## src/rtl/hazard_scoreboard_pkg.sv

```systemverilog
// Shared pipeline definitions for the hazard/forwarding controller:
// bypass-select encodings and the register-index width helper.
package hazard_scoreboard_pkg;

  localparam logic [1:0] FWD_RF  = 2'b00;
  localparam logic [1:0] FWD_WB  = 2'b01;
  localparam logic [1:0] FWD_MEM = 2'b10;

  function automatic int hs_clog2(input int n);
    int r;
    r = 0;
    for (int i = 0; i < 31; i++) begin
      if ((32'sd1 <<< i) < n) begin
        r = i + 1;
      end else begin
        r = r;
      end
    end
    return r;
  endfunction

endpackage

```

## src/rtl/hazard_scoreboard_if.sv

```systemverilog
// Pipeline-side bundle of the hazard controller: stage register/control
// inputs and the stall, bypass and mult/div status outputs.
interface hazard_if #(
  parameter int AW    = 5,
  parameter int CNT_W = 16
);
  logic [AW-1:0]    rs_d, rt_d, rs_e, rt_e, write_reg_e, write_reg_m, write_reg_w;
  logic             uses_rs_d, uses_rt_d, branch_d, md_op_d, md_read_d;
  logic             reg_write_e, mem_to_reg_e, md_start_e;
  logic             reg_write_m, mem_to_reg_m, reg_write_w;
  logic             stall_f, stall_d, flush_e, forward_ad, forward_bd;
  logic [1:0]       forward_ae, forward_be;
  logic             md_busy, md_done;
  logic [CNT_W-1:0] stall_cycles;

  modport slave (
    input  rs_d, rt_d, uses_rs_d, uses_rt_d, branch_d, md_op_d, md_read_d,
    input  rs_e, rt_e, write_reg_e, reg_write_e, mem_to_reg_e, md_start_e,
    input  write_reg_m, reg_write_m, mem_to_reg_m, write_reg_w, reg_write_w,
    output stall_f, stall_d, flush_e, forward_ad, forward_bd,
    output forward_ae, forward_be, md_busy, md_done, stall_cycles
  );

  modport master (
    output rs_d, rt_d, uses_rs_d, uses_rt_d, branch_d, md_op_d, md_read_d,
    output rs_e, rt_e, write_reg_e, reg_write_e, mem_to_reg_e, md_start_e,
    output write_reg_m, reg_write_m, mem_to_reg_m, write_reg_w, reg_write_w,
    input  stall_f, stall_d, flush_e, forward_ad, forward_bd,
    input  forward_ae, forward_be, md_busy, md_done, stall_cycles
  );
endinterface

```

## src/rtl/hazard_scoreboard_md_scoreboard.sv

```systemverilog
// Busy tracker for the multi-cycle HI/LO unit: a down-counter loaded on
// issue, with registered busy and a one-cycle done pulse when it drains.
module md_scoreboard
  import hazard_scoreboard_pkg::*;
#(
  parameter int MD_LAT = 4
) (
  input  logic clk,
  input  logic reset,
  input  logic md_start,
  output logic md_busy,
  output logic md_done
);

  localparam int            CW     = hs_clog2(MD_LAT + 1);
  localparam logic [CW-1:0] LAT_C  = CW'(MD_LAT);
  localparam logic [CW-1:0] ONE_C  = CW'(1);
  localparam logic [CW-1:0] ZERO_C = CW'(0);

  logic [CW-1:0] cnt_d, cnt_q;
  logic          md_busy_d, md_busy_q;
  logic          md_done_d, md_done_q;

  // Next-state: a start is accepted only when idle; a busy unit keeps draining.
  always_comb begin
    cnt_d = cnt_q;
    if (cnt_q == ZERO_C) begin
      if (md_start) begin
        cnt_d = LAT_C;
      end else begin
        cnt_d = ZERO_C;
      end
    end else begin
      cnt_d = cnt_q - ONE_C;
    end
    md_busy_d = (cnt_d != ZERO_C);
    md_done_d = (cnt_q != ZERO_C) && (cnt_d == ZERO_C);
  end

  // State registers with synchronous reset.
  always_ff @(posedge clk) begin
    if (reset) begin
      cnt_q     <= ZERO_C;
      md_busy_q <= 1'b0;
      md_done_q <= 1'b0;
    end else begin
      cnt_q     <= cnt_d;
      md_busy_q <= md_busy_d;
      md_done_q <= md_done_d;
    end
  end

  assign md_busy = md_busy_q;
  assign md_done = md_done_q;

endmodule

```

## src/rtl/hazard_scoreboard.sv

```systemverilog
// Hazard and forwarding controller for the 5-stage pipeline: bypass selects,
// load-use/branch/mult-div stalls and a saturating stall-cycle counter.
module hazard_scoreboard
  import hazard_scoreboard_pkg::*;
#(
  parameter int NREGS  = 32,
  parameter int MD_LAT = 4,
  parameter int CNT_W  = 16
) (
  input  logic     clk,
  input  logic     reset,
  hazard_if.slave  hz
);

  localparam int               AW      = hs_clog2(NREGS);
  localparam logic [AW-1:0]    R0_C    = AW'(0);
  localparam logic [CNT_W-1:0] CNT_MAX = {CNT_W{1'b1}};
  localparam logic [CNT_W-1:0] CNT_ONE = CNT_W'(1);

  logic             lwstall_s, brstall_s, mdstall_s, stall_s;
  logic             md_busy_s, md_done_s;
  logic             forward_ad_s, forward_bd_s;
  logic [1:0]       forward_ae_s, forward_be_s;
  logic [CNT_W-1:0] stall_cycles_d, stall_cycles_q;

  // Register 0 is hardwired, so it never creates a dependency.
  function automatic logic reg_hit(input logic [AW-1:0] a, input logic [AW-1:0] b);
    return (a == b) && (a != R0_C);
  endfunction

  function automatic logic src_hit(input logic [AW-1:0] r, input logic [AW-1:0] rs,
                                   input logic [AW-1:0] rt, input logic urs, input logic urt);
    return (reg_hit(r, rs) && urs) || (reg_hit(r, rt) && urt);
  endfunction

  // Bypass selects and hazard detection.
  always_comb begin
    if (hz.reg_write_m && reg_hit(hz.write_reg_m, hz.rs_e)) begin
      forward_ae_s = FWD_MEM;
    end else if (hz.reg_write_w && reg_hit(hz.write_reg_w, hz.rs_e)) begin
      forward_ae_s = FWD_WB;
    end else begin
      forward_ae_s = FWD_RF;
    end
    if (hz.reg_write_m && reg_hit(hz.write_reg_m, hz.rt_e)) begin
      forward_be_s = FWD_MEM;
    end else if (hz.reg_write_w && reg_hit(hz.write_reg_w, hz.rt_e)) begin
      forward_be_s = FWD_WB;
    end else begin
      forward_be_s = FWD_RF;
    end
    forward_ad_s = hz.reg_write_m && reg_hit(hz.write_reg_m, hz.rs_d);
    forward_bd_s = hz.reg_write_m && reg_hit(hz.write_reg_m, hz.rt_d);
    lwstall_s = hz.mem_to_reg_e &&
                src_hit(hz.write_reg_e, hz.rs_d, hz.rt_d, hz.uses_rs_d, hz.uses_rt_d);
    brstall_s = hz.branch_d &&
                ((hz.reg_write_e &&
                  src_hit(hz.write_reg_e, hz.rs_d, hz.rt_d, hz.uses_rs_d, hz.uses_rt_d)) ||
                 (hz.mem_to_reg_m &&
                  src_hit(hz.write_reg_m, hz.rs_d, hz.rt_d, hz.uses_rs_d, hz.uses_rt_d)));
    mdstall_s = (md_busy_s || hz.md_start_e) && (hz.md_op_d || hz.md_read_d);
    stall_s   = lwstall_s || brstall_s || mdstall_s;
  end

  // Stall-cycle counter next value, pinned at all-ones.
  always_comb begin
    if (stall_s && (stall_cycles_q != CNT_MAX)) begin
      stall_cycles_d = stall_cycles_q + CNT_ONE;
    end else begin
      stall_cycles_d = stall_cycles_q;
    end
  end

  // Counter register with synchronous reset.
  always_ff @(posedge clk) begin
    if (reset) begin
      stall_cycles_q <= {CNT_W{1'b0}};
    end else begin
      stall_cycles_q <= stall_cycles_d;
    end
  end

  md_scoreboard #(.MD_LAT(MD_LAT)) u_md (
    .clk      (clk),
    .reset    (reset),
    .md_start (hz.md_start_e),
    .md_busy  (md_busy_s),
    .md_done  (md_done_s)
  );

  assign hz.stall_f      = stall_s;
  assign hz.stall_d      = stall_s;
  assign hz.flush_e      = stall_s;
  assign hz.forward_ad   = forward_ad_s;
  assign hz.forward_bd   = forward_bd_s;
  assign hz.forward_ae   = forward_ae_s;
  assign hz.forward_be   = forward_be_s;
  assign hz.md_busy      = md_busy_s;
  assign hz.md_done      = md_done_s;
  assign hz.stall_cycles = stall_cycles_q;

endmodule

```

## src/flat_wrapper.sv

```systemverilog
// flat-port wrapper written by rule: the top's interface ports become plain ports
module hazard_scoreboard_flat import hazard_scoreboard_pkg::*;
#(
  parameter int NREGS  = 32,
  parameter int MD_LAT = 4,
  parameter int CNT_W  = 16
)
  (clk, reset, hz_rs_d, hz_rt_d, hz_uses_rs_d, hz_uses_rt_d, hz_branch_d, hz_md_op_d, hz_md_read_d, hz_rs_e, hz_rt_e, hz_write_reg_e, hz_reg_write_e, hz_mem_to_reg_e, hz_md_start_e, hz_write_reg_m, hz_reg_write_m, hz_mem_to_reg_m, hz_write_reg_w, hz_reg_write_w, hz_stall_f, hz_stall_d, hz_flush_e, hz_forward_ad, hz_forward_bd, hz_forward_ae, hz_forward_be, hz_md_busy, hz_md_done, hz_stall_cycles);
  hazard_if #(.AW((5)), .CNT_W(CNT_W)) hz_i ();
  input  logic clk;
  input  logic reset;
  input wire logic [$bits(hz_i.rs_d)-1:0] hz_rs_d;
  input wire logic [$bits(hz_i.rt_d)-1:0] hz_rt_d;
  input wire logic [$bits(hz_i.uses_rs_d)-1:0] hz_uses_rs_d;
  input wire logic [$bits(hz_i.uses_rt_d)-1:0] hz_uses_rt_d;
  input wire logic [$bits(hz_i.branch_d)-1:0] hz_branch_d;
  input wire logic [$bits(hz_i.md_op_d)-1:0] hz_md_op_d;
  input wire logic [$bits(hz_i.md_read_d)-1:0] hz_md_read_d;
  input wire logic [$bits(hz_i.rs_e)-1:0] hz_rs_e;
  input wire logic [$bits(hz_i.rt_e)-1:0] hz_rt_e;
  input wire logic [$bits(hz_i.write_reg_e)-1:0] hz_write_reg_e;
  input wire logic [$bits(hz_i.reg_write_e)-1:0] hz_reg_write_e;
  input wire logic [$bits(hz_i.mem_to_reg_e)-1:0] hz_mem_to_reg_e;
  input wire logic [$bits(hz_i.md_start_e)-1:0] hz_md_start_e;
  input wire logic [$bits(hz_i.write_reg_m)-1:0] hz_write_reg_m;
  input wire logic [$bits(hz_i.reg_write_m)-1:0] hz_reg_write_m;
  input wire logic [$bits(hz_i.mem_to_reg_m)-1:0] hz_mem_to_reg_m;
  input wire logic [$bits(hz_i.write_reg_w)-1:0] hz_write_reg_w;
  input wire logic [$bits(hz_i.reg_write_w)-1:0] hz_reg_write_w;
  output wire logic [$bits(hz_i.stall_f)-1:0] hz_stall_f;
  output wire logic [$bits(hz_i.stall_d)-1:0] hz_stall_d;
  output wire logic [$bits(hz_i.flush_e)-1:0] hz_flush_e;
  output wire logic [$bits(hz_i.forward_ad)-1:0] hz_forward_ad;
  output wire logic [$bits(hz_i.forward_bd)-1:0] hz_forward_bd;
  output wire logic [$bits(hz_i.forward_ae)-1:0] hz_forward_ae;
  output wire logic [$bits(hz_i.forward_be)-1:0] hz_forward_be;
  output wire logic [$bits(hz_i.md_busy)-1:0] hz_md_busy;
  output wire logic [$bits(hz_i.md_done)-1:0] hz_md_done;
  output wire logic [$bits(hz_i.stall_cycles)-1:0] hz_stall_cycles;
  assign hz_i.rs_d = hz_rs_d;
  assign hz_i.rt_d = hz_rt_d;
  assign hz_i.uses_rs_d = hz_uses_rs_d;
  assign hz_i.uses_rt_d = hz_uses_rt_d;
  assign hz_i.branch_d = hz_branch_d;
  assign hz_i.md_op_d = hz_md_op_d;
  assign hz_i.md_read_d = hz_md_read_d;
  assign hz_i.rs_e = hz_rs_e;
  assign hz_i.rt_e = hz_rt_e;
  assign hz_i.write_reg_e = hz_write_reg_e;
  assign hz_i.reg_write_e = hz_reg_write_e;
  assign hz_i.mem_to_reg_e = hz_mem_to_reg_e;
  assign hz_i.md_start_e = hz_md_start_e;
  assign hz_i.write_reg_m = hz_write_reg_m;
  assign hz_i.reg_write_m = hz_reg_write_m;
  assign hz_i.mem_to_reg_m = hz_mem_to_reg_m;
  assign hz_i.write_reg_w = hz_write_reg_w;
  assign hz_i.reg_write_w = hz_reg_write_w;
  assign hz_stall_f = hz_i.stall_f;
  assign hz_stall_d = hz_i.stall_d;
  assign hz_flush_e = hz_i.flush_e;
  assign hz_forward_ad = hz_i.forward_ad;
  assign hz_forward_bd = hz_i.forward_bd;
  assign hz_forward_ae = hz_i.forward_ae;
  assign hz_forward_be = hz_i.forward_be;
  assign hz_md_busy = hz_i.md_busy;
  assign hz_md_done = hz_i.md_done;
  assign hz_stall_cycles = hz_i.stall_cycles;
  hazard_scoreboard #(.NREGS(NREGS), .MD_LAT(MD_LAT), .CNT_W(CNT_W)) u_core (.clk(clk), .reset(reset), .hz(hz_i));
endmodule
```

## config.mk

```make
export PLATFORM = ihp-sg13g2
export DESIGN_NAME = hazard_scoreboard_flat
export DESIGN_NICKNAME = d
export VERILOG_FILES = /design/src/rtl/hazard_scoreboard_pkg.sv /design/src/rtl/hazard_scoreboard_if.sv /design/src/rtl/hazard_scoreboard_md_scoreboard.sv /design/src/rtl/hazard_scoreboard.sv /design/src/flat_wrapper.sv
export SDC_FILE = /design/constraint.sdc
export NUM_CORES = 1
export LEC_CHECK = 0
export ABC_AREA = 1
export BUFFER_PORTS_ARGS = -buffer_cell sg13g2_buf_2
export CAP_MARGIN = 20
export CORE_MARGIN = 22
export CORE_UTILIZATION = 45
export CTS_BUF_LIST = sg13g2_buf_4
export CTS_CLUSTER_DIAMETER = 50
export CTS_CLUSTER_SIZE = 7
export DETAILED_ROUTE_END_ITERATION = 16
export PLACE_DENSITY_LB_ADDON = 0.3
export RECOVER_POWER = 25
export SLEW_MARGIN = 20
export SYNTH_ARGS = -nofsm -noshare
export SYNTH_HDL_FRONTEND = slang
export SYNTH_SLANG_ARGS = --single-unit
```

## constraint.sdc

```tcl
create_clock -name clk -period 1.6 [get_ports clk]
set_input_delay 0.32 -clock clk [delete_from_list [all_inputs] [get_ports clk]]
set_output_delay 0.32 -clock clk [all_outputs]
set_load 0.01 [all_outputs]
```

## ihp-sg13g2_excerpts/config.mk

```make
# Excerpt of ihp-sg13g2/config.mk
# The design's config.mk overrides what is set with ?=.
export DONT_USE_CELLS += \
sg13g2_lgcp_1 \
sg13g2_sighold \
sg13g2_slgcp_1 \
sg13g2_dfrbp_2
export CORE_MARGIN ?= 17.5
export PLACE_DENSITY ?= 0.65
export MIN_ROUTING_LAYER    ?= Metal2
export MAX_ROUTING_LAYER    ?= Metal5
```

## ihp-sg13g2_excerpts/tech.lef

```lef
# Excerpt of ihp-sg13g2/lef/sg13g2_tech.lef
LAYER Metal2
  TYPE ROUTING ;
  DIRECTION VERTICAL ;
  PITCH 0.48 ;
  WIDTH 0.20 ;
END Metal2
LAYER Metal3
  TYPE ROUTING ;
  DIRECTION HORIZONTAL ;
  PITCH 0.42 ;
  WIDTH 0.20 ;
END Metal3
LAYER Metal4
  TYPE ROUTING ;
  DIRECTION VERTICAL ;
  PITCH 0.48 ;
  WIDTH 0.20 ;
END Metal4
LAYER Metal5
  TYPE ROUTING ;
  DIRECTION HORIZONTAL ;
  PITCH 0.42 ;
  WIDTH 0.20 ;
END Metal5
# Excerpt of ihp-sg13g2/lef/sg13g2_stdcell.lef
SITE CoreSite
  CLASS CORE ;
  SIZE 0.48 BY 3.78 ;
END CoreSite
```

## ihp-sg13g2_excerpts/setRC.tcl

```tcl
# Excerpt of ihp-sg13g2/setRC.tcl
# kohm/um and pF/um, for estimates until the routed wires are extracted.
set_layer_rc -layer Metal2 -resistance 2.53519E-03 -capacitance 1.69121E-04
set_layer_rc -layer Metal3 -resistance 1.54329E-03 -capacitance 1.82832E-04
set_layer_rc -layer Metal4 -resistance 6.31424E-04 -capacitance 1.66454E-04
set_layer_rc -layer Metal5 -resistance 6.84051E-04 -capacitance 8.57431E-05
set_wire_rc -signal -resistance 2.07259E-03 -capacitance 1.73072E-04
set_wire_rc -clock -resistance 2.48603E-03 -capacitance 1.44812E-04
```

## ihp-sg13g2_excerpts/cells.lib

```liberty
/* Excerpt of the cell library that the flow read, with its values unchanged. It holds, for a
   selection of cell families, the type with the most total area after synthesis (run 1). It also
   covers part of the worst setup path after synthesis (run 1). Delay tables are given for some arcs
   of that path, cut to the rows and columns near its slews and loads. Further tables are examples,
   with their first few index points only. Everything else is left out. */
/* ihp-sg13g2/lib/sg13g2_stdcell_typ_1p20V_25C.lib */
library (sg13g2_stdcell_typ_1p20V_25C) {
  delay_model : table_lookup;
  capacitive_load_unit (1,pf);
  leakage_power_unit : "1pW";
  time_unit : "1ns";
  voltage_unit : "1V";
  input_threshold_pct_fall : 50;
  input_threshold_pct_rise : 50;
  nom_temperature : 25;
  nom_voltage : 1.2;
  output_threshold_pct_fall : 50;
  output_threshold_pct_rise : 50;
  slew_lower_threshold_pct_fall : 20;
  slew_lower_threshold_pct_rise : 20;
  slew_upper_threshold_pct_fall : 80;
  slew_upper_threshold_pct_rise : 80;
  operating_conditions (sg13g2_stdcell_typ_1p20V_25C) {
    process : 1;
    temperature : 25;
    voltage : 1.2;
  }
  lu_table_template (TIMING_DELAY_7x7ds1) {
    variable_1 : input_net_transition;
    variable_2 : total_output_net_capacitance;
  }
  power_lut_template (passive_POWER_7x1ds1) {
    variable_1 : input_transition_time;
  }
  cell (sg13g2_a21oi_1) {
    area : 9.072;
    cell_leakage_power : 114.477;
    pin (Y) {
      direction : "output";
      function : "!((A1*A2)+B1)";
    }
    pin (A1) {
      direction : "input";
      capacitance : 0.00301392;
    }
    pin (A2) {
      direction : "input";
      capacitance : 0.00304949;
    }
    pin (B1) {
      direction : "input";
      capacitance : 0.00287829;
    }
  }
  cell (sg13g2_a21oi_2) {
    area : 14.5152;
    pin (Y) {
      direction : "output";
      function : "!((A1*A2)+B1)";
      timing () {
        related_pin : "A2";
        timing_sense : negative_unate;
        timing_type : combinational;
        cell_rise (TIMING_DELAY_7x7ds1) {
          index_1 ("0.0186, 0.0966");
          index_2 ("0.001, 0.0468, 0.078");
          values ( \
            "0.0509954, 0.185723, 0.276053", \
            "0.0785486, 0.218856, 0.309313" \
          );
        }
      }
    }
    pin (A1) {
      direction : "input";
      capacitance : 0.00581304;
    }
    pin (A2) {
      direction : "input";
      capacitance : 0.00608028;
    }
    pin (B1) {
      direction : "input";
      capacitance : 0.00564011;
    }
  }
  cell (sg13g2_and2_1) {
    area : 9.072;
    pin (X) {
      direction : "output";
      function : "(A*B)";
      timing () {
        related_pin : "A";
        timing_sense : positive_unate;
        timing_type : combinational;
        cell_rise (TIMING_DELAY_7x7ds1) {
          index_1 ("0.0186, 0.0966");
          index_2 ("0.001, 0.0234, 0.039");
          values ( \
            "0.0662975, 0.135082, 0.178785", \
            "0.0984872, 0.168245, 0.211872" \
          );
        }
      }
    }
    pin (A) {
      direction : "input";
      capacitance : 0.00254256;
    }
    pin (B) {
      direction : "input";
      capacitance : 0.00253612;
    }
  }
  cell (sg13g2_buf_16) {
    area : 45.36;
    pin (X) {
      direction : "output";
      function : "A";
      timing () {
        related_pin : "A";
        timing_sense : positive_unate;
        timing_type : combinational;
        cell_fall (TIMING_DELAY_7x7ds1) {
          index_1 ("0.0186, 0.0966");
          index_2 ("0.001, 0.3744, 0.624");
          values ( \
            "0.0631229, 0.12956, 0.165312", \
            "0.100157, 0.167888, 0.203552" \
          );
        }
      }
    }
    pin (A) {
      direction : "input";
      capacitance : 0.0170499;
    }
  }
  cell (sg13g2_dfrbpq_1) {
    area : 48.9888;
    cell_leakage_power : 510.516;
    pin (Q) {
      direction : "output";
      function : "IQ";
      timing () {
        related_pin : "CLK";
        timing_sense : non_unate;
        timing_type : rising_edge;
        cell_rise (TIMING_DELAY_7x7ds1) {
          index_1 ("0.0186, 0.0966, 0.174");
          index_2 ("0.001, 0.0234");
          values ( \
            "0.156312, 0.221556", \
            "0.193883, 0.259702", \
            "0.219552, 0.28525" \
          );
        }
      }
    }
    pin (CLK) {
      direction : "input";
      capacitance : 0.00276968;
      internal_power () {
        rise_power (passive_POWER_7x1ds1) {
          index_1 ("0.0186, 0.0966");
          values ( \
            "0.0110468, 0.0106605" \
          );
        }
      }
    }
    pin (D) {
      direction : "input";
      capacitance : 0.00141962;
    }
    pin (RESET_B) {
      direction : "input";
      capacitance : 0.00508666;
    }
    ff (IQ,IQN) {
      clear : "RESET_B'";
      clocked_on : "CLK";
      next_state : "D";
    }
  }
  cell (sg13g2_nand2_1) {
    area : 7.2576;
    cell_leakage_power : 81.2456;
    pin (Y) {
      direction : "output";
      function : "!(A*B)";
    }
    pin (A) {
      direction : "input";
      capacitance : 0.00288593;
    }
    pin (B) {
      direction : "input";
      capacitance : 0.00297812;
    }
  }
  cell (sg13g2_nand2_2) {
    area : 10.8864;
    pin (Y) {
      direction : "output";
      function : "!(A*B)";
      timing () {
        related_pin : "B";
        timing_sense : negative_unate;
        timing_type : combinational;
        cell_fall (TIMING_DELAY_7x7ds1) {
          index_1 ("0.0186, 0.0966");
          index_2 ("0.001, 0.0468");
          values ( \
            "0.0335398, 0.133185", \
            "0.0573555, 0.170153" \
          );
        }
      }
    }
    pin (A) {
      direction : "input";
      capacitance : 0.00559162;
    }
    pin (B) {
      direction : "input";
      capacitance : 0.00571313;
    }
  }
  cell (sg13g2_nand3_1) {
    area : 9.072;
    pin (Y) {
      direction : "output";
      function : "!(A*B*C)";
      timing () {
        related_pin : "A";
        timing_sense : negative_unate;
        timing_type : combinational;
        cell_fall (TIMING_DELAY_7x7ds1) {
          index_1 ("0.0186, 0.0966, 0.174");
          index_2 ("0.001, 0.0234");
          values ( \
            "0.0439296, 0.180243", \
            "0.0694206, 0.217081", \
            "0.0856332, 0.252329" \
          );
        }
      }
    }
    pin (A) {
      direction : "input";
      capacitance : 0.00287977;
    }
    pin (B) {
      direction : "input";
      capacitance : 0.00300949;
    }
    pin (C) {
      direction : "input";
      capacitance : 0.00297917;
    }
  }
  cell (sg13g2_nor2_1) {
    area : 7.2576;
    cell_leakage_power : 82.9235;
    pin (Y) {
      direction : "output";
      function : "!(A+B)";
    }
    pin (A) {
      direction : "input";
      capacitance : 0.00304068;
    }
    pin (B) {
      direction : "input";
      capacitance : 0.00291906;
    }
  }
  cell (sg13g2_nor3_2) {
    area : 16.3296;
    pin (Y) {
      direction : "output";
      function : "!(A+B+C)";
      timing () {
        related_pin : "C";
        timing_sense : negative_unate;
        timing_type : combinational;
        cell_rise (TIMING_DELAY_7x7ds1) {
          index_1 ("0.0186, 0.0966, 0.174, 0.3294");
          index_2 ("0.001, 0.0468, 0.078");
          values ( \
            "0.0462979, 0.253526, 0.390759", \
            "0.0695274, 0.282839, 0.420789", \
            "0.0837911, 0.313448, 0.451341", \
            "0.103388, 0.372808, 0.514885" \
          );
        }
      }
    }
    pin (A) {
      direction : "input";
      capacitance : 0.00575969;
    }
    pin (B) {
      direction : "input";
      capacitance : 0.0057518;
    }
    pin (C) {
      direction : "input";
      capacitance : 0.00557185;
    }
  }
  cell (sg13g2_xnor2_1) {
    area : 14.5152;
    cell_leakage_power : 194.767;
    pin (Y) {
      direction : "output";
      function : "!(A^B)";
    }
    pin (A) {
      direction : "input";
      capacitance : 0.00562179;
    }
    pin (B) {
      direction : "input";
      capacitance : 0.00508831;
    }
  }
}
```

# Word-level counts from Yosys, hierarchy flattened
# Cells that the tools add are included.
# W data, S select, Z words.
[op_classes]
n_addsub = 2
multipliers = 0
div = 0
n_lt_le_gt_ge = 0
n_eq_ne = 9
n_shift = 0
n_mux = 6
bitwise_logic = 0
reduce_logical = 39
[ops]
columns = ["op", "count"]
rows = [
  ["$eq A5 B5 Y1", 8],
  ["$logic_and A1 B1 Y1", 25],
  ["$add A16 B1 Y16 const B", 1],
  ["$ne A16 B16 Y1 const B", 1],
  ["$reduce_bool A5 Y1", 3],
  ["$logic_or A1 B1 Y1", 7],
  ["$logic_not A3 Y1", 2],
  ["$mux W3", 2],
  ["$reduce_bool A3 Y1", 2],
  ["$mux W2", 2],
  ["$sub A3 B1 Y3 const B", 1],
  ["$mux W1", 2],
]
[word_totals]
ff_bits = 21
latchBits = 0
mem_bits_rw = 0
mem_bits_ro = 0
in_bits = 48
out_inout_bits = 27
elab_cells = 60
memories = 0

# Longest topological paths before layout
# Gate-level depths: netlist (run 1).
[depth]
ltp_word = 10
ltp_mapped = 15
mapped_depth_nobuf = 15

# By module
# From an unflattened synthesis (run 1), not the netlist that was laid out.
[hier_totals]
hier_cells = 257
area_unflattened_um2 = 3209.6
[by_module_without_submodules]
columns = ["mod", "instances", "cells_per_inst", "area_per_inst_um2", "seq_area_each_um2"]
rows = [
  ["hazard_scoreboard", 1, 234, 2801.3, 783.8],
  ["md_scoreboard", 1, 23, 408.2, 244.9],
]

# Worst setup path before layout (run 1)
# No wires, ideal clock.
[synth_timing]
kind = "reg2reg"
start = "register u_core.stall_cycles_q[1], in the netlist u_core.hz.stall_cycles[1]"
end = "register u_core.stall_cycles_q[4], in the netlist u_core.hz.stall_cycles[4]"
setup_ps = 116
arrival_ps = 1387
required_ps = 1484
path_slack_ps = 97
stages_incl_launch_ff = 12
n_path_buf = 2
synth_period_minus_slack_ps = 1503
path_cell_list = "dfrbpq_1 nand2_2 nor3_2 nand4_1 nor3_2 nand3_1 nor3_2 nand3_1 buf_4 buf_16 a21oi_2 and2_1"
[synth_between]
elab_chain_cells = 2
word_cells_on_any_way = 3
classes_between = "1 x add/sub; 1 x eq/ne; 1 x reduce/logical"
[synth_lines]
columns = ["item", "line", "rtl"]
rows = [
  ["from (decl)", "hazard_scoreboard.sv:24", "logic [CNT_W-1:0] stall_cycles_d, stall_cycles_q;"],
  ["from (signal assigned)", "hazard_scoreboard.sv:77", "stall_cycles_q <= {CNT_W{1'b0}};"],
  ["from (signal assigned)", "hazard_scoreboard.sv:79", "stall_cycles_q <= stall_cycles_d;"],
  ["parallel branches: the longest is 2 deep, another holds $add A16 B1 Y16", "n/a", ""],
]
# Several ways; the timed one is not identified.
# A chain may end at the register's enable or synchronous reset.

# Final worst setup path (run 1)
[layout_timing]
start = "register u_core.stall_cycles_q[1], in the netlist u_core.hz.stall_cycles[1]"
end = "register u_core.stall_cycles_q[1], in the netlist u_core.hz.stall_cycles[1]"
# The elaborated chain is that of the path after synthesis.

# Cells and area after synthesis (run 1), for the excerpt's cell types
[synth_cell_usage]
columns = ["cell_type", "count", "area_um2"]
rows = [
  ["dfrbpq_1", 21, 1028.8],
  ["xnor2_1", 24, 348.4],
  ["nand2_1", 40, 290.3],
  ["a21oi_1", 20, 181.4],
  ["nand3_1", 20, 181.4],
  ["nor2_1", 24, 174.2],
  ["nor3_2", 3, 49.0],
  ["buf_16", 1, 45.4],
  ["nand2_2", 4, 43.5],
  ["a21oi_2", 2, 29.0],
  ["and2_1", 2, 18.1],
  ["other types (16)", 80, 745.7],
  ["total", 241, 3135.3],
]

# Slew, load and delay along the worst setup path after synthesis (run 1)
# No wires, ideal clock.
[synth_path_start]
kind = "reg2reg"
launch_clk_at_ns = 0.0000
[synth_path_arcs]
columns = ["cell_type", "arc", "edge_in_out", "in_slew_ns", "fanout", "load_cap_pF", "cell_delay_ns", "t_out_ns"]
rows = [
  ["dfrbpq_1", "CLK -> Q", "rise -> rise", 0.0000, 3, 0.0189, 0.1994, 0.1994],
  ["nand2_2", "B -> Y", "rise -> fall", 0.0859, 3, 0.0111, 0.0785, 0.2778],
  ["nor3_2", "C -> Y", "fall -> rise", 0.0558, 3, 0.0081, 0.0901, 0.3679],
  ["nand4_1", "A -> Y", "rise -> fall", 0.0919, 3, 0.0114, 0.1677, 0.5356],
  ["nor3_2", "C -> Y", "fall -> rise", 0.1649, 4, 0.0139, 0.1461, 0.6817],
  ["nand3_1", "A -> Y", "rise -> fall", 0.1403, 4, 0.0160, 0.1850, 0.8667],
  ["nor3_2", "C -> Y", "fall -> rise", 0.1664, 2, 0.0060, 0.1074, 0.9741],
  ["nand3_1", "A -> Y", "rise -> fall", 0.0960, 1, 0.0036, 0.0860, 1.0601],
  ["buf_4", "A -> X", "fall -> fall", 0.0670, 7, 0.0365, 0.1105, 1.1706],
  ["buf_16", "A -> X", "fall -> fall", 0.0435, 10, 0.0347, 0.0810, 1.2516],
  ["a21oi_2", "A2 -> Y", "fall -> rise", 0.0233, 1, 0.0025, 0.0572, 1.3088],
  ["and2_1", "A -> X", "rise -> rise", 0.0438, 1, 0.0014, 0.0780, 1.3867],
]
[synth_path_end]
arrival_ns = 1.3867
required_ns = 1.4840
path_slack_ns = 0.0972

==> results of run 1 <==
[cells by family (layout without fill, tap and decap cells)]
family	after synthesis	after routing	synth area share
AND/OR/NAND/NOR	125	125	0.3420
other	1	21	0.002315
AO/OA/AOI/OAI	28	28	0.08449
XOR/XNOR	36	36	0.1667
flip-flops	21	21	0.3281
buffers and inverters	30	125	0.07639
[area by class of cell]
| type | count | area (sq um) |
|---|---|---|
| fill | 374 | 2448 |
| multi-input combinational | 189 | 1911 |
| sequential | 21 | 1032 |
| timing repair buffer | 94 | 832.8 |
| tie | 21 | 152.4 |
| inverter | 23 | 127.0 |
| clock buffer | 5 | 72.58 |
| clock inverter | 3 | 16.33 |
[sequential cells by signal, summed over array words and instances (netlist names)]
name,flops
u_core.u_md.md_done,1
u_core.hz.stall_cycles,16
u_core.u_md.cnt_q,3
u_core.u_md.md_busy,1
[stage by stage]
stage	cell area, sq um	setup TNS [ps]
after floorplan	3280	0
after global placement	3945	0
after detailed placement	3945	0
after CTS	4033	0
after global routing	4144	-2006
final	4144	-70.67
[critical path: stages (launching register included)]
cell	delay, ps
sg13g2_dfrbpq_2	200
sg13g2_nand2_2	70
sg13g2_nor3_2	130
sg13g2_nand4_1	180
sg13g2_nor3_2	160
sg13g2_nand3_1	140
sg13g2_nor3_2	130
sg13g2_nand3_1	140
sg13g2_buf_4	120
sg13g2_buf_1	70
sg13g2_nand3_1	50
sg13g2_nand2_1	80
sg13g2_nor2_2	50
[routing by layer]
metal / wire length [um] / global-route usage / share of wire
Metal2: 3815 / 0.1502 / 0.52
Metal3: 3461 / 0.1028 / 0.47
Metal4: 91 / 0 / 0.012
Metal5: 0 / 0 / 0
[final timing paths]
kind,from,to,slack [ps],cells after the start
setup / recovery,u_core.hz.stall_cycles[1],u_core.hz.stall_cycles[1],-30,12
hold / removal,reset,u_core.u_md.md_busy,270,2
setup reg to reg,u_core.hz.stall_cycles[1],u_core.hz.stall_cycles[1],-30,12
hold reg to reg,u_core.hz.stall_cycles[1],u_core.hz.stall_cycles[1],310,2
[cells in the mapped netlist, drive strengths merged]
cell type	n
nand2	44
nor2	24
xnor2	24
inv	23
a21oi	22
dfrbpq	21
nand3	20
xor2	12
nand2b	8
nor3	8
buf	7
nor2b	6
o21ai	6
nor4	5
nand4	3
and2	2
and3	2
or2	2
nand3b	1
tiehi	1
[report_power, final]
group / internal, mW / total, mW / switching (mW)
Sequential: 0.751 / 0.765 / 0.0141
Combinational: 0.119 / 0.251 / 0.133
Clock: 0.121 / 0.236 / 0.115
Total: 0.990 / 1.25 / 0.262
[repair_timing]
item                                    in CTS  in global routing
gates resized for setup                      0                 15
setup buffers                                0                  7
hold buffers                                 0                  0
endpoints found under the setup margin       0                 19
==> report_table.html, run 1 <==
<table>
<tr><th>Metric</th><th>Value</th></tr>
<tr><th colspan="2">Run status</th></tr>
<tr><td>Status</td><td>complete, but fails checks</td></tr>
<tr><td>Violated checks</td><td>setup timing</td></tr>
<tr><th colspan="2">Route</th></tr>
<tr><td>Total number of vias</td><td>1770</td></tr>
<tr><td>Wire per inst</td><td>20.70 um</td></tr>
<tr><td>Via count normalized by instance count</td><td>4.972</td></tr>
<tr><td>Antenna violation net count after detailed routing</td><td>0</td></tr>
<tr><td>Detailed router's first-iteration violation count</td><td>93</td></tr>
<tr><td>Detailed Route WL</td><td>7368 um</td></tr>
<tr><td>DR DRC count</td><td>0</td></tr>
<tr><td>Number of optimization iterations in the first detailed-route pass</td><td>4</td></tr>
<tr><th colspan="2">Synthesis</th></tr>
<tr><td>Top cells by area, synth</td><td>sg13g2_dfrbpq_1, sg13g2_xnor2_1, sg13g2_nand2_1</td></tr>
<tr><td>Number of different library cells in the post-synthesis netlist</td><td>27</td></tr>
<tr><td>Count of state elements after synthesis</td><td>21</td></tr>
<tr><td>Biggest area consumer among synthesized cells</td><td>sg13g2_dfrbpq_1</td></tr>
<tr><td>Share of Yosys cell area claimed by the top area cell type</td><td>0.3281</td></tr>
<tr><td>Syn avg cell area</td><td>13.01 sq um</td></tr>
<tr><td>YS warnings</td><td>1</td></tr>
<tr><td>Cell count after synthesis</td><td>241</td></tr>
<tr><td>Sequential element share of the synthesized area</td><td>0.3281</td></tr>
<tr><td>Area of the mapped netlist</td><td>3135 sq um</td></tr>
<tr><th colspan="2">Place</th></tr>
<tr><td>Post-DP HPWL</td><td>6345 um</td></tr>
<tr><td>Count of input and output buffers</td><td>74</td></tr>
<tr><td>Number of cells in the design after placement</td><td>341</td></tr>
<tr><td>Placement Setup Slack</td><td>28.82 ps</td></tr>
<tr><td>Routability Congestion</td><td>0.5779</td></tr>
<tr><th colspan="2">Floorplan</th></tr>
<tr><td>Area inside the core boundary</td><td>6592 sq um</td></tr>
<tr><td>Effective utilization at floorplan</td><td>0.4756</td></tr>
<tr><td>DIE HEIGHT</td><td>127.5 um</td></tr>
<tr><td>Total I/O pin count</td><td>75</td></tr>
<tr><td>Die footprint</td><td>16250 sq um</td></tr>
<tr><td>Tap cells</td><td>0</td></tr>
<tr><td>Number of rows created at floorplan</td><td>21</td></tr>
<tr><td>Horizontal extent of the die</td><td>127.5 um</td></tr>
<tr><th colspan="2">STA</th></tr>
<tr><td>Final setup margin</td><td>-27.83 ps</td></tr>
<tr><td>Final cycle utilization of the critical path</td><td>1.017</td></tr>
<tr><td>Worst-Margin Slew</td><td>213.0 ps</td></tr>
<tr><td>Post-Route Skew</td><td>2.579 ps</td></tr>
<tr><td>RSZ-0062 raised after global routing</td><td>true</td></tr>
<tr><td># setup viols final</td><td>6</td></tr>
<tr><td>Min Clock Period, post-route</td><td>1628 ps</td></tr>
<tr><td>Number of failing hold endpoints at the final stage</td><td>0</td></tr>
<tr><td>Max-slew violation count</td><td>0</td></tr>
<tr><td>Number of max-fanout violations in the final report</td><td>0</td></tr>
<tr><td>Headroom to the max-slew limit</td><td>0.9151</td></tr>
<tr><td>Worst hold slack across all endpoints</td><td>265.0 ps</td></tr>
<tr><td>F_max</td><td>614.3 MHz</td></tr>
<tr><th colspan="2">Global routing</th></tr>
<tr><td>All-Layer GR Usage</td><td>0.06181</td></tr>
<tr><td>Vias in the first global route</td><td>1789</td></tr>
<tr><td>Wire length of the first global-routing pass</td><td>11050 um</td></tr>
<tr><td>Pin count of the biggest net entering global routing</td><td>9</td></tr>
<tr><td>GRT overflow</td><td>0</td></tr>
<tr><td>Antenna violations before repair</td><td>0</td></tr>
<tr><th colspan="2">Power and ir drop</th></tr>
<tr><td>Leakage Power</td><td>170.1 nW</td></tr>
<tr><td>Worst voltage drop across the vdd grid</td><td>4.465 mV</td></tr>
<tr><td>Total power density per cell area</td><td>302.1 nW/um^2</td></tr>
<tr><td>Total power</td><td>1.252 mW</td></tr>
<tr><th colspan="2">Clock tree</th></tr>
<tr><td>H-tree Lvls</td><td>2</td></tr>
<tr><td>Total clock sinks</td><td>21</td></tr>
<tr><td>CTS tree</td><td>built</td></tr>
<tr><td>Latest clock arrival within the worst-skew pair</td><td>190 ps</td></tr>
<tr><td>TritonCTS buffer count</td><td>5</td></tr>
<tr><td>Library cell used as clock root buffer</td><td>sg13g2_buf_4</td></tr>
<tr><td>Clock tree buffer depth</td><td>2</td></tr>
<tr><td>Clock slew at reported path FFs</td><td>40 ps</td></tr>
<tr><th colspan="2">Finish</th></tr>
<tr><td>Most common cell after layout, fill and taps aside</td><td>sg13g2_buf_2</td></tr>
<tr><td>Number of nets in the layout</td><td>403</td></tr>
<tr><td>Antenna fix cells</td><td>0</td></tr>
<tr><td>Final Core Density</td><td>0.6287</td></tr>
<tr><td>Layout cell share with drive strength beyond 1</td><td>0.2921</td></tr>
<tr><td>Area added between synthesis and finish</td><td>32.18%</td></tr>
<tr><td>Final instance count without filler cells</td><td>356</td></tr>
<tr><td>Leading cell types in the layout, fill and taps excluded</td><td>sg13g2_buf_2, sg13g2_nand2_1, sg13g2_inv_1</td></tr>
<tr><th colspan="2">Flow run</th></tr>
<tr><td>Max-cap viol count</td><td>0</td></tr>
<tr><th colspan="2">Worst setup path</th></tr>
<tr><td>Critical Path End Type</td><td>flop</td></tr>
<tr><td>Arrival time of the worst setup path</td><td>1700 ps</td></tr>
<tr><td>Startpoint class of the critical path</td><td>flop</td></tr>
<tr><td>Critical Setup Path Class</td><td>reg -&gt; reg</td></tr>
<tr><td>Data required time at the worst endpoint</td><td>1670 ps</td></tr>
<tr><td>CP Max Fanout</td><td>7</td></tr>
<tr><th colspan="2">Min path</th></tr>
<tr><td>Kind of path behind the tightest hold check</td><td>in -&gt; reg</td></tr>
</table>
(Power assumes the default switching activity.)
==> inputs of run 2 (changes only) <==
--- a/config.mk
+++ b/config.mk
@@ -8,8 +8,10 @@
 export ABC_AREA = 1
 export BUFFER_PORTS_ARGS = -buffer_cell sg13g2_buf_2
 export CAP_MARGIN = 20
+export CELL_PAD_IN_SITES_DETAIL_PLACEMENT = 1
+export CELL_PAD_IN_SITES_GLOBAL_PLACEMENT = 1
 export CORE_MARGIN = 22
-export CORE_UTILIZATION = 45
+export CORE_UTILIZATION = 38
 export CTS_BUF_LIST = sg13g2_buf_4
 export CTS_CLUSTER_DIAMETER = 50
 export CTS_CLUSTER_SIZE = 7
==> report_table.html, run 2 (synthesis gave the netlist of run 1 again) <==
<table>
<tr><th>Metric</th><th>Value</th></tr>
<tr><th colspan="2">Run status</th></tr>
<tr><td>Status</td><td>finished, final reports clean (was complete, but fails checks)</td></tr>
<tr><th colspan="2">Place</th></tr>
<tr><td>Placement Setup Slack</td><td>-47.15 ps (was 28.82 ps)</td></tr>
<tr><td>Cell area reported after detailed placement</td><td>3981 sq um (was 3945 sq um)</td></tr>
<tr><td>Routability Congestion</td><td>0.5800 (was 0.5779)</td></tr>
<tr><td>Number of cells in the design after placement</td><td>347 (was 341)</td></tr>
<tr><td>Post-DP HPWL</td><td>7307 um (was 6345 um)</td></tr>
<tr><td>Count of input and output buffers</td><td>74 (unchanged)</td></tr>
<tr><th colspan="2">STA</th></tr>
<tr><td>Number of failing hold endpoints at the final stage</td><td>0 (unchanged)</td></tr>
<tr><td>Worst-Margin Slew</td><td>239.9 ps (was 213.0 ps)</td></tr>
<tr><td>Final setup margin</td><td>44.00 ps (was -27.83 ps)</td></tr>
<tr><td>Max-slew violation count</td><td>0 (unchanged)</td></tr>
<tr><td>Min Clock Period, post-route</td><td>1556 ps (was 1628 ps)</td></tr>
<tr><td># setup viols final</td><td>0 (was 6)</td></tr>
<tr><td>F_max</td><td>642.7 MHz (was 614.3 MHz)</td></tr>
<tr><td>Headroom to the max-slew limit</td><td>0.9043 (was 0.9151)</td></tr>
<tr><td>Post-Route Skew</td><td>1.816 ps (was 2.579 ps)</td></tr>
<tr><td>Number of max-fanout violations in the final report</td><td>0 (unchanged)</td></tr>
<tr><td>Final cycle utilization of the critical path</td><td>0.9725 (was 1.017)</td></tr>
<tr><td>Setup TNS after final layout</td><td>0 ps (was -70.67 ps)</td></tr>
<tr><td>Worst hold slack across all endpoints</td><td>259.0 ps (was 265.0 ps)</td></tr>
<tr><td>RSZ-0062 raised after global routing</td><td>true (unchanged)</td></tr>
<tr><th colspan="2">Global routing</th></tr>
<tr><td>GRT overflow</td><td>0 (unchanged)</td></tr>
<tr><td>Wire length of the first global-routing pass</td><td>13000 um (was 11050 um)</td></tr>
<tr><td>Pin count of the biggest net entering global routing</td><td>9 (unchanged)</td></tr>
<tr><td>Vias in the first global route</td><td>2025 (was 1789)</td></tr>
<tr><td>Antenna violations before repair</td><td>0 (unchanged)</td></tr>
<tr><td>All-Layer GR Usage</td><td>0.06423 (was 0.06181)</td></tr>
<tr><th colspan="2">Worst setup path</th></tr>
<tr><td>Critical Path, Cell by Cell</td><td>nand2_2 &gt; nor3_2 &gt; nand4_1 &gt; nor3_2 &gt; nand3_1 &gt; nor3_2 &gt; nand3_1 &gt; buf_4 &gt; nand3_1 &gt; nand2_1 &gt; nor2_1 (was nand2_2 &gt; nor3_2 &gt; nand4_1 &gt; nor3_2 &gt; nand3_1 &gt; nor3_2 &gt; nand3_1 &gt; buf_4 &gt; buf_1 &gt; nand3_1 &gt; nand2_1 &gt; nor2_2)</td></tr>
<tr><td>CP Max Fanout</td><td>8 (was 7)</td></tr>
<tr><td>Maximum cell stage delay along the critical path</td><td>200 ps (about the same)</td></tr>
<tr><td>Sum of buffers and inverters on the critical path</td><td>1 (was 2)</td></tr>
<tr><td>Cell at the slowest stage of the critical path</td><td>sg13g2_dfrbpq_2 (unchanged)</td></tr>
<tr><td>Arrival time of the worst setup path</td><td>1620 ps (was 1700 ps)</td></tr>
<tr><td>Data required time at the worst endpoint</td><td>1670 ps (about the same)</td></tr>
<tr><td>Startpoint class of the critical path</td><td>flop (unchanged)</td></tr>
<tr><td>Crit-path leading delay family</td><td>simple AND/OR/NAND/NOR gates (unchanged)</td></tr>
<tr><td>Critical Path End Type</td><td>flop (unchanged)</td></tr>
<tr><td>Critical Setup Path Class</td><td>reg -&gt; reg (unchanged)</td></tr>
<tr><th colspan="2">Floorplan</th></tr>
<tr><td>Die footprint</td><td>18180 sq um (was 16250 sq um)</td></tr>
<tr><td>Total I/O pin count</td><td>75 (unchanged)</td></tr>
<tr><td>Tap cells</td><td>0 (unchanged)</td></tr>
<tr><td>Effective utilization at floorplan</td><td>0.3975 (was 0.4756)</td></tr>
<tr><td>Number of rows created at floorplan</td><td>23 (was 21)</td></tr>
<tr><td>Area inside the core boundary</td><td>7887 sq um (was 6592 sq um)</td></tr>
<tr><td>Horizontal extent of the die</td><td>134.8 um (was 127.5 um)</td></tr>
<tr><td>DIE HEIGHT</td><td>134.8 um (was 127.5 um)</td></tr>
<tr><th colspan="2">Route</th></tr>
<tr><td>Detailed Route WL</td><td>8753 um (was 7368 um)</td></tr>
<tr><td>Detailed router's first-iteration violation count</td><td>70 (was 93)</td></tr>
<tr><td>Antenna violation net count after detailed routing</td><td>0 (unchanged)</td></tr>
<tr><td>Number of optimization iterations in the first detailed-route pass</td><td>4 (unchanged)</td></tr>
<tr><td>DR DRC count</td><td>0 (unchanged)</td></tr>
<tr><td>Total number of vias</td><td>1888 (was 1770)</td></tr>
<tr><td>Wire per inst</td><td>23.72 um (was 20.70 um)</td></tr>
<tr><td>Via count normalized by instance count</td><td>5.117 (was 4.972)</td></tr>
<tr><th colspan="2">Power and ir drop</th></tr>
<tr><td>Worst voltage drop across the vdd grid</td><td>2.515 mV (was 4.465 mV)</td></tr>
<tr><td>Leakage Power</td><td>196.2 nW (was 170.1 nW)</td></tr>
<tr><td>Total power density per cell area</td><td>298.4 nW/um^2 (was 302.1 nW/um^2)</td></tr>
<tr><th colspan="2">Clock tree</th></tr>
<tr><td>TritonCTS buffer count</td><td>5 (unchanged)</td></tr>
<tr><td>Clock tree buffer depth</td><td>2 (unchanged)</td></tr>
<tr><td>CTS Hold Buffers Added</td><td>0 (unchanged)</td></tr>
<tr><td>H-tree Lvls</td><td>2 (unchanged)</td></tr>
<tr><td>Library cell used as clock root buffer</td><td>sg13g2_buf_4 (unchanged)</td></tr>
<tr><td>Clock slew at reported path FFs</td><td>40 ps (about the same)</td></tr>
<tr><td>Total clock sinks</td><td>21 (unchanged)</td></tr>
<tr><td>CTS tree</td><td>built (unchanged)</td></tr>
<tr><td>Latest clock arrival within the worst-skew pair</td><td>190 ps (about the same)</td></tr>
<tr><th colspan="2">Finish</th></tr>
<tr><td>Max reg flops</td><td>16 (unchanged)</td></tr>
<tr><td>Area of all placed cells without fillers</td><td>4320 sq um (was 4144 sq um)</td></tr>
<tr><td>Number of nets in the layout</td><td>416 (was 403)</td></tr>
<tr><td>Layout cell share with drive strength beyond 1</td><td>0.3279 (was 0.2921)</td></tr>
<tr><td>Most common cell after layout, fill and taps aside</td><td>sg13g2_buf_2 (unchanged)</td></tr>
<tr><td>Area added between synthesis and finish</td><td>37.79% (was 32.18%)</td></tr>
<tr><td>Leading cell types in the layout, fill and taps excluded</td><td>sg13g2_buf_2, sg13g2_buf_1, sg13g2_nand2_1 (was sg13g2_buf_2, sg13g2_nand2_1, sg13g2_inv_1)</td></tr>
<tr><td>Final instance count without filler cells</td><td>369 (was 356)</td></tr>
<tr><td>Antenna fix cells</td><td>0 (unchanged)</td></tr>
<tr><th colspan="2">Min path</th></tr>
<tr><td>Kind of path behind the tightest hold check</td><td>in -&gt; reg (unchanged)</td></tr>
<tr><th colspan="2">Flow run</th></tr>
<tr><td>Max-cap viol count</td><td>0 (unchanged)</td></tr>
</table>
run 2: cell count changes in the layout (fill, tap and decap cells not counted), moves of 2 or more:
| cell | previous run | this run |
|---|---|---|
| sg13g2_nor2_2 | 2 | 7 |
| sg13g2_nand2_1 | 37 | 26 |
| sg13g2_buf_1 | 17 | 31 |
| sg13g2_buf_4 | 7 | 9 |
| sg13g2_nand2_2 | 7 | 18 |
| sg13g2_nor2_1 | 22 | 17 |
| sg13g2_buf_2 | 75 | 71 |
run 2: repair_timing:
action / 4_1_cts / 5_1_grt
gates resized for setup: 2 / 37
setup endpoints to repair: 7 / 19
setup buffers: 1 / 13
pin swaps: 1 / 15
run 2: cell type report:
class	count	area, sq um
clock inverters	3	16.33
repair buffers	107	950.7
fillers	638	3567
multi-input cells	189	1965
flip-flops and latches	21	1034
inverters	23	128.8
clock buffers	5	72.58
tie cells	21	152.4
run 2: metal layers:
layer   track usage  routed length (um)  vias up
Metal4            0                  77        0
Metal3      0.09871                3827       20
Metal1            -                   -     1027
Metal2       0.1668                4848      841
Metal5            0                   0        -
run 2: final timing paths:
check | from | slack [ps] | to | cells after the start
hold / removal | reset | 260 | u_core.u_md.md_busy | 2
setup reg to reg | u_core.hz.stall_cycles[0] | 40 | u_core.hz.stall_cycles[5] | 11
hold reg to reg | u_core.u_md.cnt_q[2] | 320 | u_core.u_md.cnt_q[2] | 2
setup / recovery | u_core.hz.stall_cycles[0] | 40 | u_core.hz.stall_cycles[5] | 11
run 2: power breakdown:
part	switching [mW]	internal, mW
Combinational	0.151	0.132
Clock	0.121	0.121
Sequential	0.0130	0.751
Total	0.285	1.00
run 2: worst register-to-register path, delay by kind of cell, from the launching register on:
kind,cells,stage delay [ps]
buf+inv,1,140
simple gates,10,1080
flops,1,200
run 2: through the flow:
step                      utilization  power, mW
after floorplan                     -     0.9091
final                          0.5477      1.289
after detailed placement       0.5047      1.026
after global placement         0.5047      1.019
after CTS                      0.5181      1.271
after global routing           0.5477      1.346
==> inputs of run 3 (changes only) <==
--- a/config.mk
+++ b/config.mk
@@ -6,7 +6,7 @@
 export NUM_CORES = 1
 export LEC_CHECK = 0
 export ABC_AREA = 1
-export BUFFER_PORTS_ARGS = -buffer_cell sg13g2_buf_2
+export BUFFER_PORTS_ARGS = -buffer_cell sg13g2_buf_4
 export CAP_MARGIN = 20
 export CELL_PAD_IN_SITES_DETAIL_PLACEMENT = 1
 export CELL_PAD_IN_SITES_GLOBAL_PLACEMENT = 1
@@ -21,4 +21,5 @@
 export SLEW_MARGIN = 20
 export SYNTH_ARGS = -nofsm -noshare
 export SYNTH_HDL_FRONTEND = slang
+export SYNTH_HIERARCHICAL = 1
 export SYNTH_SLANG_ARGS = --single-unit
==> report_table.html, run 3 <==
<table>
<tr><th>Metric</th><th>Value</th></tr>
<tr><th colspan="2">STA</th></tr>
<tr><td>RSZ-0062 raised after global routing</td><td>true (unchanged)</td></tr>
<tr><td>Setup TNS after final layout</td><td>0 ps (unchanged)</td></tr>
<tr><td>Final cycle utilization of the critical path</td><td>0.9418 (was 0.9725)</td></tr>
<tr><td>Worst-Margin Slew</td><td>287.3 ps (was 239.9 ps)</td></tr>
<tr><td>Min Clock Period, post-route</td><td>1507 ps (was 1556 ps)</td></tr>
<tr><td>Max-slew violation count</td><td>0 (unchanged)</td></tr>
<tr><td>Final setup margin</td><td>93.09 ps (was 44.00 ps)</td></tr>
<tr><td>Number of max-fanout violations in the final report</td><td>0 (unchanged)</td></tr>
<tr><td>F_max</td><td>663.6 MHz (was 642.7 MHz)</td></tr>
<tr><td>Post-Route Skew</td><td>4.125 ps (was 1.816 ps)</td></tr>
<tr><td># setup viols final</td><td>0 (unchanged)</td></tr>
<tr><td>Number of failing hold endpoints at the final stage</td><td>0 (unchanged)</td></tr>
<tr><td>Headroom to the max-slew limit</td><td>0.8854 (was 0.9043)</td></tr>
<tr><th colspan="2">Global routing</th></tr>
<tr><td>All-Layer GR Usage</td><td>0.06761 (was 0.06423)</td></tr>
<tr><td>GRT overflow</td><td>0 (unchanged)</td></tr>
<tr><td>Pin count of the biggest net entering global routing</td><td>8 (was 9)</td></tr>
<tr><td>Antenna violations before repair</td><td>0 (unchanged)</td></tr>
<tr><td>Wire length of the first global-routing pass</td><td>13590 um (was 13000 um)</td></tr>
<tr><td>Vias in the first global route</td><td>2103 (was 2025)</td></tr>
<tr><th colspan="2">Worst setup path</th></tr>
<tr><td>Data required time at the worst endpoint</td><td>1690 ps (was 1670 ps)</td></tr>
<tr><td>Startpoint class of the critical path</td><td>flop (unchanged)</td></tr>
<tr><td>Arrival time of the worst setup path</td><td>1590 ps (was 1620 ps)</td></tr>
<tr><td>Critical Setup Path Class</td><td>reg -&gt; reg (unchanged)</td></tr>
<tr><td>Critical Path, Cell by Cell</td><td>inv_2 &gt; nor3_2 &gt; nand4_1 &gt; nor3_2 &gt; nand3_1 &gt; nor3_2 &gt; nand3_1 &gt; buf_2 &gt; nand2_2 &gt; inv_2 &gt; nor2_1 &gt; nor2_1 (was nand2_2 &gt; nor3_2 &gt; nand4_1 &gt; nor3_2 &gt; nand3_1 &gt; nor3_2 &gt; nand3_1 &gt; buf_4 &gt; nand3_1 &gt; nand2_1 &gt; nor2_1)</td></tr>
<tr><td>Sum of buffers and inverters on the critical path</td><td>3 (was 1)</td></tr>
<tr><td>Critical Path End Type</td><td>flop (unchanged)</td></tr>
<tr><td>Maximum cell stage delay along the critical path</td><td>200 ps (about the same)</td></tr>
<tr><td>Crit-path leading delay family</td><td>simple AND/OR/NAND/NOR gates (unchanged)</td></tr>
<tr><td>Cell at the slowest stage of the critical path</td><td>sg13g2_dfrbpq_2 (unchanged)</td></tr>
<tr><td>Cell occurring most often along the worst timing path</td><td>sg13g2_nor3_2</td></tr>
<tr><td>CP Max Fanout</td><td>7 (was 8)</td></tr>
<tr><th colspan="2">Route</th></tr>
<tr><td>Wire length on Metal2</td><td>4918 um (was 4848 um)</td></tr>
<tr><td>Detail Route Metal4 WL</td><td>120 um (was 77 um)</td></tr>
<tr><td>Detailed Route WL</td><td>8907 um (was 8753 um)</td></tr>
<tr><td>Total number of vias</td><td>1992 (was 1888)</td></tr>
<tr><td>Wire per inst</td><td>23.38 um (was 23.72 um)</td></tr>
<tr><td>WL Metal3</td><td>3868 um (was 3827 um)</td></tr>
<tr><td>Number of optimization iterations in the first detailed-route pass</td><td>4 (unchanged)</td></tr>
<tr><td>Antenna violation net count after detailed routing</td><td>0 (unchanged)</td></tr>
<tr><td>DR DRC count</td><td>0 (unchanged)</td></tr>
<tr><td>Detailed router's first-iteration violation count</td><td>77 (was 70)</td></tr>
<tr><td>Via count normalized by instance count</td><td>5.228 (was 5.117)</td></tr>
<tr><th colspan="2">Synthesis</th></tr>
<tr><td>Area share of xor/xnor cells in the synthesized design</td><td>0.1312 (was 0.1667)</td></tr>
<tr><td>Post-synthesis share of cell area spent on and, or, nand and nor gates</td><td>0.3658 (was 0.3420)</td></tr>
<tr><td>Cell count after synthesis</td><td>257 (was 241)</td></tr>
<tr><td>Area of the mapped netlist</td><td>3210 sq um (was 3135 sq um)</td></tr>
<tr><td>Sequential element share of the synthesized area</td><td>0.3205 (was 0.3281)</td></tr>
<tr><td>Number of different library cells in the post-synthesis netlist</td><td>29 (was 27)</td></tr>
<tr><td>Post-synth top flop</td><td>sg13g2_dfrbpq_1 (unchanged)</td></tr>
<tr><td>Top cells by area, synth</td><td>sg13g2_dfrbpq_1, sg13g2_nand2_1, sg13g2_xnor2_1 (was sg13g2_dfrbpq_1, sg13g2_xnor2_1, sg13g2_nand2_1)</td></tr>
<tr><td>Most used standard cells in the synthesized netlist</td><td>sg13g2_nand2_1, sg13g2_inv_1, sg13g2_nor2_1, sg13g2_nand3_1, sg13g2_dfrbpq_1 (was sg13g2_nand2_1, sg13g2_nor2_1, sg13g2_xnor2_1, sg13g2_inv_1, sg13g2_dfrbpq_1)</td></tr>
<tr><td>YS warnings</td><td>5 (was 1)</td></tr>
<tr><td>Count of state elements after synthesis</td><td>21 (unchanged)</td></tr>
<tr><td>Biggest area consumer among synthesized cells</td><td>sg13g2_dfrbpq_1 (unchanged)</td></tr>
<tr><td>Share of Yosys cell area claimed by the top area cell type</td><td>0.3205 (was 0.3281)</td></tr>
<tr><td>Syn avg cell area</td><td>12.49 sq um (was 13.01 sq um)</td></tr>
<tr><td>Compound-gate portion of the synthesized area</td><td>0.08872 (was 0.08449)</td></tr>
<tr><td>Most frequent cell after synthesis</td><td>sg13g2_nand2_1 (unchanged)</td></tr>
<tr><td>Multiplexer area fraction after synthesis</td><td>0 (unchanged)</td></tr>
<tr><td>Dominant combinational cell family by area after synthesis</td><td>simple AND/OR/NAND/NOR gates (unchanged)</td></tr>
<tr><th colspan="2">Finish</th></tr>
<tr><td>Area added between synthesis and finish</td><td>45.56% (was 37.79%)</td></tr>
<tr><td>Max reg flops</td><td>16 (unchanged)</td></tr>
<tr><td>Fillers</td><td>650 (was 638)</td></tr>
<tr><td>Final Core Density</td><td>0.5617 (was 0.5477)</td></tr>
<tr><td>Most common cell after layout, fill and taps aside</td><td>sg13g2_buf_4 (was sg13g2_buf_2)</td></tr>
<tr><td>Layout cell share with drive strength beyond 1</td><td>0.2861 (was 0.3279)</td></tr>
<tr><td>Leading cell types in the layout, fill and taps excluded</td><td>sg13g2_buf_4, sg13g2_nand2_1, sg13g2_inv_1 (was sg13g2_buf_2, sg13g2_buf_1, sg13g2_nand2_1)</td></tr>
<tr><td>Number of nets in the layout</td><td>428 (was 416)</td></tr>
<tr><td>Antenna fix cells</td><td>0 (unchanged)</td></tr>
<tr><td>Area of all placed cells without fillers</td><td>4672 sq um (was 4320 sq um)</td></tr>
<tr><th colspan="2">Place</th></tr>
<tr><td>Placement Setup Slack</td><td>-85.87 ps (was -47.15 ps)</td></tr>
<tr><td>Cell area reported after detailed placement</td><td>4436 sq um (was 3981 sq um)</td></tr>
<tr><td>Routability Congestion</td><td>0.5205 (was 0.5800)</td></tr>
<tr><td>Post-DP HPWL</td><td>7540 um (was 7307 um)</td></tr>
<tr><td>Count of input and output buffers</td><td>74 (unchanged)</td></tr>
<tr><th colspan="2">Power and ir drop</th></tr>
<tr><td>Clock Power Share</td><td>0.187 (was 0.188)</td></tr>
<tr><td>Total power</td><td>1.341 mW (was 1.289 mW)</td></tr>
<tr><td>Net switching share of the total power</td><td>0.2262 (was 0.2212)</td></tr>
<tr><td>Net switching power</td><td>0.3033 mW (was 0.2852 mW)</td></tr>
<tr><td>Leakage Power</td><td>210.4 nW (was 196.2 nW)</td></tr>
<tr><td>Gate power share</td><td>0.239 (was 0.220)</td></tr>
<tr><td>Worst voltage drop across the vdd grid</td><td>3.969 mV (was 2.515 mV)</td></tr>
<tr><td>Total power density per cell area</td><td>286.9 nW/um^2 (was 298.4 nW/um^2)</td></tr>
<tr><td>Sequential group share of total power</td><td>0.574 (was 0.593)</td></tr>
<tr><td>Internal power summed over all cells</td><td>1.037 mW (was 1.004 mW)</td></tr>
<tr><th colspan="2">Floorplan</th></tr>
<tr><td>Total I/O pin count</td><td>75 (unchanged)</td></tr>
<tr><td>Effective utilization at floorplan</td><td>0.3859 (was 0.3975)</td></tr>
<tr><td>Die footprint</td><td>18470 sq um (was 18180 sq um)</td></tr>
<tr><td>Horizontal extent of the die</td><td>135.9 um (was 134.8 um)</td></tr>
<tr><td>Area inside the core boundary</td><td>8317 sq um (was 7887 sq um)</td></tr>
<tr><td>DIE HEIGHT</td><td>135.9 um (was 134.8 um)</td></tr>
<tr><td>Number of rows created at floorplan</td><td>24 (was 23)</td></tr>
<tr><td>Tap cells</td><td>0 (unchanged)</td></tr>
<tr><th colspan="2">Clock tree</th></tr>
<tr><td>Latest clock arrival within the worst-skew pair</td><td>200 ps (was 190 ps)</td></tr>
<tr><td>Total clock sinks</td><td>21 (unchanged)</td></tr>
<tr><td>CTS Hold Buffers Added</td><td>0 (unchanged)</td></tr>
<tr><td>Clock tree buffer depth</td><td>2 (unchanged)</td></tr>
<tr><td>CTS tree</td><td>built (unchanged)</td></tr>
<tr><td>Library cell used as clock root buffer</td><td>sg13g2_buf_4 (unchanged)</td></tr>
<tr><td>H-tree Lvls</td><td>2 (unchanged)</td></tr>
<tr><td>Clock slew at reported path FFs</td><td>50 ps (was 40 ps)</td></tr>
<tr><td>TritonCTS buffer count</td><td>5 (unchanged)</td></tr>
<tr><th colspan="2">Run status</th></tr>
<tr><td>Status</td><td>finished, final reports clean (unchanged)</td></tr>
<tr><th colspan="2">Flow run</th></tr>
<tr><td>Max-cap viol count</td><td>0 (unchanged)</td></tr>
<tr><th colspan="2">Min path</th></tr>
<tr><td>Kind of path behind the tightest hold check</td><td>in -&gt; reg (unchanged)</td></tr>
</table>
## run 3: changes by cell type in the layout (fill, tap and decap cells not counted), sizes merged, moves of 3 or more
cell   change
nor2       +4
buf        -5
a21oi      -5
a22oi      +3
nand3      +3
nand2      +6
inv       +11
xnor2      -5
## run 3: area by class of cell
cell class | instances | area, sq um | area share
Multi-Input combinational cell | 194 | 1905 | 0.4078
Timing Repair Buffer | 103 | 1299 | 0.2781
Sequential cell | 21 | 1034 | 0.2214
Inverter | 34 | 192.3 | 0.04116
Tie cell | 21 | 152.4 | 0.03262
Clock buffer | 5 | 72.58 | 0.01553
Clock inverter | 3 | 16.33 | 0.003495
## run 3: timing repair
action	in CTS	in global routing
gates cloned	0	0
resized for setup	4	16
pin swaps	5	6
setup buffers	6	8
setup endpoints to repair	11	20
## run 3: cells by family after synthesis
group | count (synthesis)
flops | 21
other cells | 2
simple gates | 136
xor+xnor | 29
compound gates | 29
buf+inv | 40
## run 3: stage by stage
step,hold slack [ps],cells
2_1_floorplan,293.9,276
3_3_place_gp,305.2,359
3_5_place_dp,307.5,359
4_1_cts,252.2,373
5_1_grt,242.9,381
6_report,259.2,381
## run 3: power by group through the flow
stage | Combinational [mW] | Clock (mW) | Sequential, mW
2_1_floorplan | 0.147 | 0 | 0.781
3_3_place_gp | 0.307 | 0 | 0.778
3_5_place_dp | 0.314 | 0 | 0.779
4_1_cts | 0.317 | 0.256 | 0.770
5_1_grt | 0.355 | 0.284 | 0.772
6_report | 0.320 | 0.251 | 0.770
## run 3: worst paths after layout
path | to | from | depth (start not counted) | slack [ps]
setup reg to reg | u_core/hz.stall_cycles[7] | u_core/hz.stall_cycles[2] | 12 | 90
hold / removal | u_core/hz.stall_cycles[11] | reset | 2 | 260
setup / recovery | u_core/hz.stall_cycles[7] | u_core/hz.stall_cycles[2] | 12 | 90
hold reg to reg | u_core/hz.stall_cycles[3] | u_core/hz.stall_cycles[3] | 2 | 310
## run 3: metal layers
layer,up-vias,share of wire,global-route usage
Metal3,30,0.43,0.1004
Metal1,1065,-,-
Metal4,0,0.013,0
Metal2,897,0.55,0.1806
Metal5,-,0,0
